$ cat src/rtl/button_pkg.sv
`default_nettype none
// ============================================================================
// Module  : button_pkg
// Brief   : Shared debounce state encoding and default debounce length.
// Rev     : 1.0
// ============================================================================
package button_pkg;

    // 10 ms of stable samples at 50 MHz
    localparam int c_DB_TICKS_DEF = 500000;

    typedef enum logic [1:0] {
        STABLE_LO = 2'd0,
        WAIT_HI   = 2'd1,
        STABLE_HI = 2'd2,
        WAIT_LO   = 2'd3
    } db_state_t;

endpackage
`default_nettype wire

$ cat src/rtl/db_channel.sv
`default_nettype none
// ============================================================================
// Module  : db_channel
// Brief   : One pushbutton channel: 2-flop synchronizer, debounce FSM/counter,
//           registered level and a one-cycle-early press indication.
// Rev     : 1.0
// ============================================================================
module db_channel
    import button_pkg::*;
#(
    parameter int DB_TICKS = c_DB_TICKS_DEF,
    parameter int CNT_W    = $clog2(DB_TICKS + 1)
) (
    input  logic clk,
    input  logic rst,
    input  logic i_btn,
    output logic o_level,
    output logic o_fire
);

    localparam logic [CNT_W-1:0] c_LAST = CNT_W'(DB_TICKS - 1);

    logic [1:0]       r_sync;
    logic             w_sync;
    db_state_t        r_state;
    db_state_t        w_state_nxt;
    logic [CNT_W-1:0] r_cnt;
    logic [CNT_W-1:0] w_cnt_nxt;
    logic             r_level;

    assign w_sync  = r_sync[1];
    assign o_level = r_level;

    always_ff @(posedge clk) begin
        if (rst) begin
            r_sync  <= 2'b00;
            r_state <= STABLE_LO;
            r_cnt   <= '0;
            r_level <= 1'b0;
        end else begin
            r_sync  <= {r_sync[0], i_btn};
            r_state <= w_state_nxt;
            r_cnt   <= w_cnt_nxt;
            r_level <= (w_state_nxt == STABLE_HI) || (w_state_nxt == WAIT_LO);
        end
    end

    // Counter defaults to zero, so it clears on WAIT entry and in STABLE states.
    // o_fire marks the WAIT_HI->STABLE_HI edge; the parent registers it.
    always_comb begin
        w_state_nxt = r_state;
        w_cnt_nxt   = '0;
        o_fire      = 1'b0;
        case (r_state)
            STABLE_LO: begin
                if (w_sync) w_state_nxt = WAIT_HI;
            end
            WAIT_HI: begin
                if (!w_sync) begin
                    w_state_nxt = STABLE_LO;
                end else if (r_cnt == c_LAST) begin
                    w_state_nxt = STABLE_HI;
                    o_fire      = 1'b1;
                end else begin
                    w_cnt_nxt = r_cnt + 1'b1;
                end
            end
            STABLE_HI: begin
                if (!w_sync) w_state_nxt = WAIT_LO;
            end
            WAIT_LO: begin
                if (w_sync) begin
                    w_state_nxt = STABLE_HI;
                end else if (r_cnt == c_LAST) begin
                    w_state_nxt = STABLE_LO;
                end else begin
                    w_cnt_nxt = r_cnt + 1'b1;
                end
            end
            default: w_state_nxt = STABLE_LO;
        endcase
    end

endmodule
`default_nettype wire

$ cat src/rtl/button_pulse_gen.sv
`default_nettype none
// ============================================================================
// Module  : button_pulse_gen
// Brief   : Debounces set/reset pushbuttons into registered one-cycle strobes
//           for a downstream SR flip-flop; reset wins on a simultaneous press.
// Rev     : 1.0
// ============================================================================
module button_pulse_gen
    import button_pkg::*;
#(
    parameter int DB_TICKS = c_DB_TICKS_DEF,
    parameter int CNT_W    = $clog2(DB_TICKS + 1)
) (
    input  logic clk,
    input  logic reset,
    input  logic s_btn,
    input  logic r_btn,
    output logic s_pulse,
    output logic r_pulse,
    output logic s_level,
    output logic r_level
);

    logic w_s_fire;
    logic w_r_fire;
    logic r_s_pulse;
    logic r_r_pulse;

    db_channel #(
        .DB_TICKS (DB_TICKS),
        .CNT_W    (CNT_W)
    ) u_s_chan (
        .clk     (clk),
        .rst     (reset),
        .i_btn   (s_btn),
        .o_level (s_level),
        .o_fire  (w_s_fire)
    );

    db_channel #(
        .DB_TICKS (DB_TICKS),
        .CNT_W    (CNT_W)
    ) u_r_chan (
        .clk     (clk),
        .rst     (reset),
        .i_btn   (r_btn),
        .o_level (r_level),
        .o_fire  (w_r_fire)
    );

    // A coincident set is dropped, not deferred.
    always_ff @(posedge clk) begin
        if (reset) begin
            r_s_pulse <= 1'b0;
            r_r_pulse <= 1'b0;
        end else begin
            r_s_pulse <= w_s_fire & ~w_r_fire;
            r_r_pulse <= w_r_fire;
        end
    end

    assign s_pulse = r_s_pulse;
    assign r_pulse = r_r_pulse;

endmodule
`default_nettype wire

$ cat config.mk
export PLATFORM = ihp-sg13g2
export DESIGN_NAME = button_pulse_gen
export DESIGN_NICKNAME = d
export VERILOG_FILES = /design/src/rtl/button_pkg.sv /design/src/rtl/db_channel.sv /design/src/rtl/button_pulse_gen.sv
export SDC_FILE = /design/constraint.sdc
export NUM_CORES = 1
export LEC_CHECK = 0
export BUFFER_PORTS_ARGS = -buffer_cell sg13g2_buf_2
export CORE_MARGIN = 24
export CORE_UTILIZATION = 52
export DETAILED_ROUTE_END_ITERATION = 6
export HOLD_SLACK_MARGIN = 0.08
export MAX_ROUTING_LAYER = Metal4
export PLACE_DENSITY = 0.72
export SLEW_MARGIN = 20
export SYNTH_ARGS = -nofsm -noshare
export SYNTH_HDL_FRONTEND = slang
export SYNTH_SLANG_ARGS = --single-unit
$ cat constraint.sdc
create_clock -name clk -period 1.59 [get_ports clk]
set_input_delay 0.0795 -clock clk [delete_from_list [all_inputs] [get_ports clk]]
set_output_delay 0.0795 -clock clk [all_outputs]
set_load 0.05 [all_outputs]
Yosys cells after proc, flatten, opt, wreduce, memory -nomap -nowiden
Index checks and enable logic that the tools add are counted.
W data, S select, Z words.
{"block": "totals", "out_inout_bits": 4, "inputBits": 4, "register_bits": 50}
{"block": "classes", "reduce_logical": 4, "n_bitwise": 2, "addsub": 2, "mux": 28, "n_eq_ne": 12}
{"cell": "$mux W19", "n": 6}
{"cell": "$pmux W19 S2", "n": 2}
{"cell": "$add A19 B1 Y19 const B", "n": 2}
{"cell": "$eq A19 B19 Y1 const B", "n": 2}
{"cell": "$mux W2", "n": 12}
{"cell": "$eq A2 B2 Y1 const B", "n": 8}
{"cell": "$pmux W2 S4", "n": 2}
{"cell": "$mux W1", "n": 6}
{"cell": "$eq A2 B1 Y1 const B", "n": 2}
{"cell": "$logic_not A2 Y1", "n": 2}
{"cell": "$logic_or A1 B1 Y1", "n": 2}
{"cell": "$and A1 B1 Y1", "n": 1}
{"cell": "$not A1 Y1", "n": 1}

Depth between registers and ports, before layout
Gate-level depths: netlist of run 1.
{"block": "logic_depth", "ltp_word": 6, "depth_mapped": 6}

Hierarchy
From an unflattened synthesis of run 1, not the netlist that was laid out.
{"block": "hier_totals", "hier_cells": 220, "hier_area_um2": 4093.3}
{"module": "db_channel", "area_per_inst_um2": 1977.7, "instances": 2, "cells_each": 107, "seq_area_each_um2": 1126.7}
{"module": "button_pulse_gen", "area_per_inst_um2": 137.9, "instances": 1, "cells_each": 6, "seq_area_each_um2": 98.0}

Worst setup path before layout of run 1
No wires, ideal clock.
{"block": "synth_path", "path_type": "reg-to-reg", "start": "register u_r_chan.r_cnt[0]", "end": "register u_r_chan.r_state[1]", "path_slack_ps": 487, "setup_time_ps": 124, "required_ps": 1466, "path_stages_with_launch": 6, "period_less_slack_ps": 1103, "t_arrival_ps": 979, "path_cell_list": "dfrbpq_1 > and4_1 > and2_2 > nand4_1 > mux2_1 > nor2b_1"}
{"block": "synth_via", "elab_chain_cells": 4, "word_cells_on_any_way": 6, "classes_between": "eq/ne: 1; mux: 5"}
{"element": "start: declaration", "line": "db_channel.sv:27", "text": "logic [CNT_W-1:0] r_cnt;"}
{"element": "start signal: assignment", "line": "db_channel.sv:43", "text": "r_cnt <= w_cnt_nxt;"}
{"element": "$eq A19 B19 Y1 *", "line": "db_channel.sv:61, db_channel.sv:74"}
{"element": "$mux W2 (on tied branches)", "line": "db_channel.sv:74, db_channel.sv:61"}
{"element": "$mux W2 (on tied branches)", "line": "db_channel.sv:72, db_channel.sv:59"}
{"element": "$pmux W2 S4 *", "line": "db_channel.sv:54", "text": "case (r_state)"}
{"element": "end signal: assignment", "line": "db_channel.sv:42", "text": "r_state <= w_state_nxt;"}
{"element": "end: declaration", "line": "db_channel.sv:25", "text": "db_state_t r_state;"}
Every way passes the cells marked *; elsewhere a longest branch is shown, timed or not.
A chain may end at the register's enable or synchronous reset.

Worst setup path after layout of run 1
{"block": "layout_path", "start": "register u_r_chan.r_cnt[5]", "end": "register u_r_chan.r_state[1]"}
Same word-level chain as after synthesis.

==> metrics.cfg, run 1 <==
[clock_network]
clkLatencyLatePin_ns=0.22
cts_buffers=9
cts_root_buffer=buf_4
cts_buffer_depth=2
clkTransAtPathRegs_ns=0.05
cts_sinks=48
cts.repair.resized=0
h-tree-depth=3
cts_tree=done

[sta]
clock_skew_ns=0.00499
period_minus_slack_ns=1.27
drv_fanout=0
fin_crit_sh_pct=79.7
fin_tns_setup_ns=0
slew_violations=0
rsz0062_at_grt=no
worst_pin_slew_ns=0.312
hold_viol=0
slew_headroom_pct=87.6
timing.fmax_ghz=0.789
setup_viol=0

[grt]
overflow=0
grt_pass1_wl_um=8220
grt_pass1_vias=1518
grt_use_total_pct=5.49
grt_max_degree=9
antenna_found_initial=0

[logic_synthesis]
yosysTopAreaCell=dfrbpq_1
yosys.cell_types.count=25
avgSynthCellArea_um2=18.9
synth_seq_area_share_pct=57.8
ys_warn_count=1
synthesis.area_um2=4070
synthCells=215
yosys.area.top_type_share_pct=57.8
ys_ff_latch=48
ys_top_cells_by_area=dfrbpq_1, nor2_1, xnor2_1

[floorplanning]
chipHeight_um=136
num_rows=22
die_w_um=136
dieArea_um2=18600
initial_core_util_pct=55.4
core_um2=7340
io_pins=8
taps=0

[final_layout]
drive_gt1_share_pct=7.12
seqCellArea_um2=2350
finalNonFillerCells=281
area.growth.synth_to_final_pct=14.3
multiInputGateArea_um2=1660
nets=287
mostFrequentLayoutCells=dfrbpq_1, tiehi, nor2_1
num_antenna_cells=0
fill_cells=378

[detailed_routing]
drtIter0Drc=99
drcViolationCount=0
ant_nets=0
route.vias.total=1469
drtPass1Iterations=4
wl_um=4820
wl_per_cell_um=17.1
vias_per_cell=5.23

[status]
run_status=completed

[placement]
hpwlAfterDp_um=3560
io_buffers=7
dp_cells=269
routabilityCongestion=0.573

[power_and_ir_drop]
p_leak_nw=183
power.density_nw_per_um2=454
peakVddDrop_v=0.00377

[setup_path]
worstPathArrival_ns=1.37
crit_required_ns=1.69
path_class=flip-flop to flip-flop
end_kind=flip-flop
reg2reg_slack_ns=0.32
cp_max_fo=5
startpoint_type=flip-flop

[min_path]
hold_path_class=flip-flop to flip-flop

[run]
maxCapViolations=0

timing repair:
action,in CTS,in global routing
setup buffers,0,0
hold buffers,3,0
endpoints found under the hold margin,5,0
final cells by class:
class | count | area share (%)
clock buffers | 9 | 2.81
repair buffers | 14 | 3.04
flip-flops and latches | 48 | 50.5
multi-input cells | 159 | 35.8
inverters | 3 | 0.351
tie cells | 48 | 7.49
state kept, by name, summed over array words and instances, names as in the netlist:
register	flops
u_s_chan.r_cnt	19
s_pulse	1
r_pulse	1
u_r_chan.r_state	2
u_r_chan.r_sync	2
u_s_chan.r_state	1
u_s_chan.r_sync	2
u_s_chan.o_level	1
u_r_chan.r_cnt	19
power breakdown:
group / internal (mW) / switching (mW)
Sequential: 1.63 / 0.00173
Clock: 0.208 / 0.241
Combinational: 0.0106 / 0.0177
final timing paths:
path | start | end | cells after the start
setup reg to reg | u_r_chan.r_cnt[5] | u_r_chan.r_state[1] | 5
hold / removal | u_r_chan.r_sync[0] | u_r_chan.r_sync[1] | 1
setup / recovery | u_r_chan.r_cnt[5] | u_r_chan.r_state[1] | 5
hold reg to reg | u_r_chan.r_sync[0] | u_r_chan.r_sync[1] | 1
layer usage:
| metal | share of wire, % | track usage [%] | vias to the layer above | wire, um |
|---|---|---|---|---|
| Metal1 | - | - | 843 | - |
| Metal5 | 0 | - | - | 0 |
| Metal4 | 0.75 | 0 | 0 | 36 |
| Metal2 | 50 | 8.88 | 618 | 2430 |
| Metal3 | 49 | 7.12 | 8 | 2360 |
cells in the mapped netlist (all sizes together):
cell / n
and2: 3
tiehi: 1
nand4: 10
a21oi: 1
or2: 4
nand2: 13
and3: 2
nand2b: 7
mux2: 2
nor2: 42
xor2: 18
xnor2: 19
dfrbpq: 48
inv: 3
and4: 5
or4: 1
nand3: 12
nor2b: 9
nor4: 7
buf: 4
nor3: 4
cells by family after synthesis:
group                  Yosys count  synth area share [%]
AND/OR/NAND/NOR                119                  26.6
flip-flops                      48                  57.8
XOR/XNOR                        37                  13.2
buffers and inverters            7                  1.16
multiplexers                     2                 0.892
AO/OA/AOI/OAI                    1                 0.223
other                            1                 0.178
through the flow:
step                      area [um^2]  hold slack (ns)  util, %  power (mW)  setup WS (ns)
final                            4650            0.262     63.3        2.11          0.323
after global routing             4650            0.273     63.3        2.18          0.176
after CTS                        4650            0.264     63.3        2.13          0.351
after detailed placement         4470            0.231     60.9        1.68          0.375
after global placement           4470            0.228     60.9        1.68          0.388
after floorplan                  4410            0.170        -        1.68          0.487
worst max-delay path, stage by stage, from the launching register on:
cell and delay [ns]:
dfrbpq_1 0.22, or2_1 0.12, nor4_1 0.23, nand4_1 0.30, mux2_1 0.19, nor2b_1 0.08
(Power assumes the default switching activity.)
==> run 2, diff against run 1 <==
- clock period: 1.59 -> 1.33 ns (I/O delays scaled with it)
==> run 2 against run 1 <==
Net effect:
- fmax rose by 6.7%
- count of clock-buffer cells in the layout unchanged
- critical path depth is the same
- first-iteration DRC count is 34% lower
- non-clock buffer count up 3
- utilization rose by 0.57 points
- die area is the same
- worst hold slack got worse by 0.0025 ns
- total power rose by 20%
- clock skew decreased by 0.0022 ns
- sequential power rose by 20%
- global-route usage rose by 0.26 points
- critical path type unchanged
- largest cell class unchanged
==> metrics.cfg, run 2 (synthesis results as in run 1) <==
[clock_network]
clkTransAtPathRegs_ns=0.04
clkLatencyLatePin_ns=0.23
cts_buffer_depth=2
h-tree-depth=3
cts_buffers=9
cts_root_buffer=buf_4
postCtsSetupRepairBufs=0
cts_sinks=48
cts_tree=done

[floorplanning]
dieArea_um2=18600
chipHeight_um=136
taps=0
die_w_um=136
initial_core_util_pct=55.4
core_um2=7340
num_rows=22
io_pins=8

[setup_path]
path_class=flip-flop to flip-flop
reg2reg_slack_ns=0.14
crit_required_ns=1.41
worstPathArrival_ns=1.27
cp_max_fo=6
end_kind=flip-flop
startpoint_type=flip-flop

[grt]
grt_max_degree=9
overflow=0
grt_use_total_pct=5.75
antenna_found_initial=0
grt_pass1_vias=1542
grt_pass1_wl_um=8570

[sta]
slew_headroom_pct=90.5
whs_ns=0.259
hold_viol=0
drv_fanout=0
timing.fmax_ghz=0.842
setup_viol=0
clock_skew_ns=0.00284
period_minus_slack_ns=1.19
fin_crit_sh_pct=89.3
rsz0062_at_grt=no
worst_pin_slew_ns=0.239
fin_tns_setup_ns=0
slew_violations=0

[final_layout]
nets=290
multiInputGateArea_um2=1670
num_antenna_cells=0
area.growth.synth_to_final_pct=15.3
mostFrequentLayoutCells=dfrbpq_1, tiehi, nor2_1
seqCellArea_um2=2350
finalNonFillerCells=284
fin_area_um2=4690
drive_gt1_share_pct=7.39
largestRegisters=u_r_chan.r_cnt (19), u_s_chan.r_cnt (19)
fill_cells=379

[detailed_routing]
vias_per_cell=5.26
wl_um=5100
wirelength_metal2_um=2670
drtIter0Drc=65
metal4_length_um=52
drcViolationCount=0
drtPass1Iterations=4
route.vias.total=1493
ant_nets=0
wl_metal3_um=2370
routed.top_layer=Metal4
wl_per_cell_um=18.0

[placement]
hpwlAfterDp_um=3750
dpl_cell_area_um2=4490
io_buffers=7
dp_cells=271
routabilityCongestion=0.573

[power_and_ir_drop]
total_power_mw=2.53
p_leak_nw=180
peakVddDrop_v=0.00498
power.density_nw_per_um2=539

[run]
maxCapViolations=0

[min_path]
hold_path_class=flip-flop to flip-flop

[status]
run_status=completed

run 2: final timing paths:
check,startpoint,to,cells after the start
worst max-delay path,u_s_chan.r_cnt[0],s_pulse,5
worst min-delay path,u_s_chan.r_sync[0],u_s_chan.r_sync[1],1
worst max register to register,u_s_chan.r_cnt[0],s_pulse,5
worst min register to register,u_s_chan.r_sync[0],u_s_chan.r_sync[1],1
run 2: final cells by class:
type	count	area share, %
clock buffers	9	2.78
inverters	3	0.348
multi-input cells	159	35.7
flip-flops and latches	48	50.1
tie cells	48	7.42
repair buffers	17	3.67
run 2: critical path, stage by stage (launching register included):
cell and delay [ns]:
dfrbpq_1 0.24, and4_1 0.21, nand2_1 0.11, nor4_2 0.18, nand2_1 0.14, nor4_1 0.16
run 2: power by group:
group / switching, mW / internal (mW)
logic: 0.0221 / 0.0142
clock network: 0.288 / 0.249
registers: 0.00207 / 1.95
total: 0.312 / 2.22
run 2: metrics by stage:
step           setup WS, ns  util (%)
2_1_floorplan         0.227         -
3_3_place_gp         0.0871      61.1
3_5_place_dp         0.0772      61.1
4_1_cts              0.0568      63.8
5_1_grt              0.0309      63.9
6_report              0.142      63.9
run 2: routing by layer:
layer,GRT usage (%),vias up
Metal4,0,0
Metal3,7.08,12
Metal1,-,845
Metal2,9.79,636
Metal5,-,-
run 2: timing repair:
action	4_1_cts	5_1_grt
endpoints found under the hold margin	3	0
hold buffers	4	0
setup endpoints to repair	0	2
resized for setup	0	1
==> run 3, diff against run 2 <==
- REMOVE_ABC_BUFFERS: not set -> 1
==> run 3 against run 2 <==
Net effect:
- die area stayed put
- highest routed layer unchanged
- first-iteration DRC count is 52% higher
- total power is 0.12% lower
- wire length is 0.43% lower
- critical endpoint unchanged
==> metrics.cfg, run 3 (synthesis results as in run 1) <==
[status]
run_status=completed

[setup_path]
path_cells=and4_1, nand2_1, nor4_2, nand2_1, nor4_1
reg2regPathDepth=5
worstReg2RegEnd=s_pulse
startpoint_type=flip-flop
end_kind=flip-flop
path_class=flip-flop to flip-flop
slowest_delay_ns=0.24
cp_max_fo=5
worstPathArrival_ns=1.28
reg2reg_slack_ns=0.14
crit_path_end=s_pulse
crit_required_ns=1.42
cp_slowest_cell=dfrbpq_1
startpoint=u_s_chan.r_cnt[1]
reg2reg_from=u_s_chan.r_cnt[1]
path_common_cell=nand2_1

[grt]
grt_use_total_pct=5.81
antenna_found_initial=0
grt_pass1_vias=1496
grt_pass1_wl_um=8490
grt_max_degree=9
overflow=0

[final_layout]
fin_area_um2=4690
mostFrequentLayoutCells=dfrbpq_1, tiehi, nor2_1
area.growth.synth_to_final_pct=15.3
drive_gt1_share_pct=7.37
finalNonFillerCells=285
largestRegisters=u_r_chan.r_cnt (19), u_s_chan.r_cnt (19)
num_antenna_cells=0
nets=291

[clock_network]
clkLatencyLatePin_ns=0.23
cts_buffers=9
cts_buffer_depth=2
cts_root_buffer=buf_4
cts_tree=done
h-tree-depth=3
cts_sinks=48
clkTransAtPathRegs_ns=0.04

[sta]
fin_tns_setup_ns=0
timing.fmax_ghz=0.840
setup_slack_ns=0.139
slew_headroom_pct=89.9
clock_skew_ns=0.00548
setup_viol=0
rsz0062_at_grt=no
drv_fanout=0
worst_pin_slew_ns=0.253
slew_violations=0
fin_crit_sh_pct=89.5
period_minus_slack_ns=1.19
hold_viol=0

[floorplanning]
die_w_um=136
chipHeight_um=136
io_pins=8
core_um2=7340
dieArea_um2=18600
initial_core_util_pct=55.4
num_rows=22
taps=0

[placement]
pre_cts_slack_ns=0.0741
routabilityCongestion=0.550
dp_cells=273
dpl_cell_area_um2=4500
io_buffers=7
hpwlAfterDp_um=3800

[detailed_routing]
drtPass1Iterations=4
route.vias.total=1467
vias_per_cell=5.15
drcViolationCount=0
wl_per_cell_um=17.8
drtIter0Drc=99
ant_nets=0
wl_um=5080

[min_path]
hold_path_class=flip-flop to flip-flop

[power_and_ir_drop]
p_leak_nw=183
peakVddDrop_v=0.00336
power.density_nw_per_um2=538

[run]
maxCapViolations=0

[run 3: cell types whose count changed in the layout (fill, tap and decap cells not counted), sizes merged]
cell and change:
buf +2, dlygate4sd3 -1
[run 3: stage by stage]
stage	util (%)	hold WS, ns	total power, mW
after floorplan	-	0.119	2.00
after global placement	61.3	0.221	2.01
after detailed placement	61.3	0.222	2.01
after CTS	63.7	0.268	2.54
after global routing	63.9	0.278	2.60
final	63.9	0.266	2.53
[run 3: timing repair]
item                                   in CTS  in global routing
setup endpoints to repair                   0                  3
resized for setup                           0                  1
hold buffers                                3                  0
endpoints found under the hold margin       5                  0
setup buffers                               0                  0
[run 3: report_power, final]
| group | internal (mW) | total (mW) | switching [mW] |
|---|---|---|---|
| Clock | 0.248 | 0.535 | 0.286 |
| Sequential | 1.95 | 1.96 | 0.00217 |
| Combinational | 0.0127 | 0.0348 | 0.0221 |
[run 3: final cells by class]
| class | instances | area [um^2] |
|---|---|---|
| clock buffer | 9 | 131 |
| fill | 361 | 2650 |
| inverter | 3 | 16.3 |
| multi-input combinational | 159 | 1670 |
| sequential | 48 | 2350 |
| tie | 48 | 348 |
| timing repair buffer | 18 | 171 |
[run 3: worst min path at each step]
stage | cells past startpoint | from | to
after floorplan | 1 | reset | u_r_chan.r_state[1]
after global placement | 2 | s_btn | u_s_chan.r_sync[0]
after global routing | 1 | u_s_chan.r_sync[0] | u_s_chan.r_sync[1]
after detailed placement | 2 | s_btn | u_s_chan.r_sync[0]
final | 1 | u_r_chan.r_sync[0] | u_r_chan.r_sync[1]
after CTS | 1 | u_s_chan.r_sync[0] | u_s_chan.r_sync[1]
[run 3: worst max-delay path, delay by kind of cell, from the launching register on]
family	cells	cell delay, ns
and+or+nand+nor	5	0.81
DFF	1	0.24
[run 3: routing by layer]
| layer | GRT usage [%] | up-vias | wire (um) |
|---|---|---|---|
| Metal1 | - | 854 | - |
| Metal2 | 10.4 | 603 | 2710 |
| Metal3 | 6.71 | 10 | 2280 |
| Metal5 | - | - | 0 |
| Metal4 | 0.0505 | 0 | 83 |
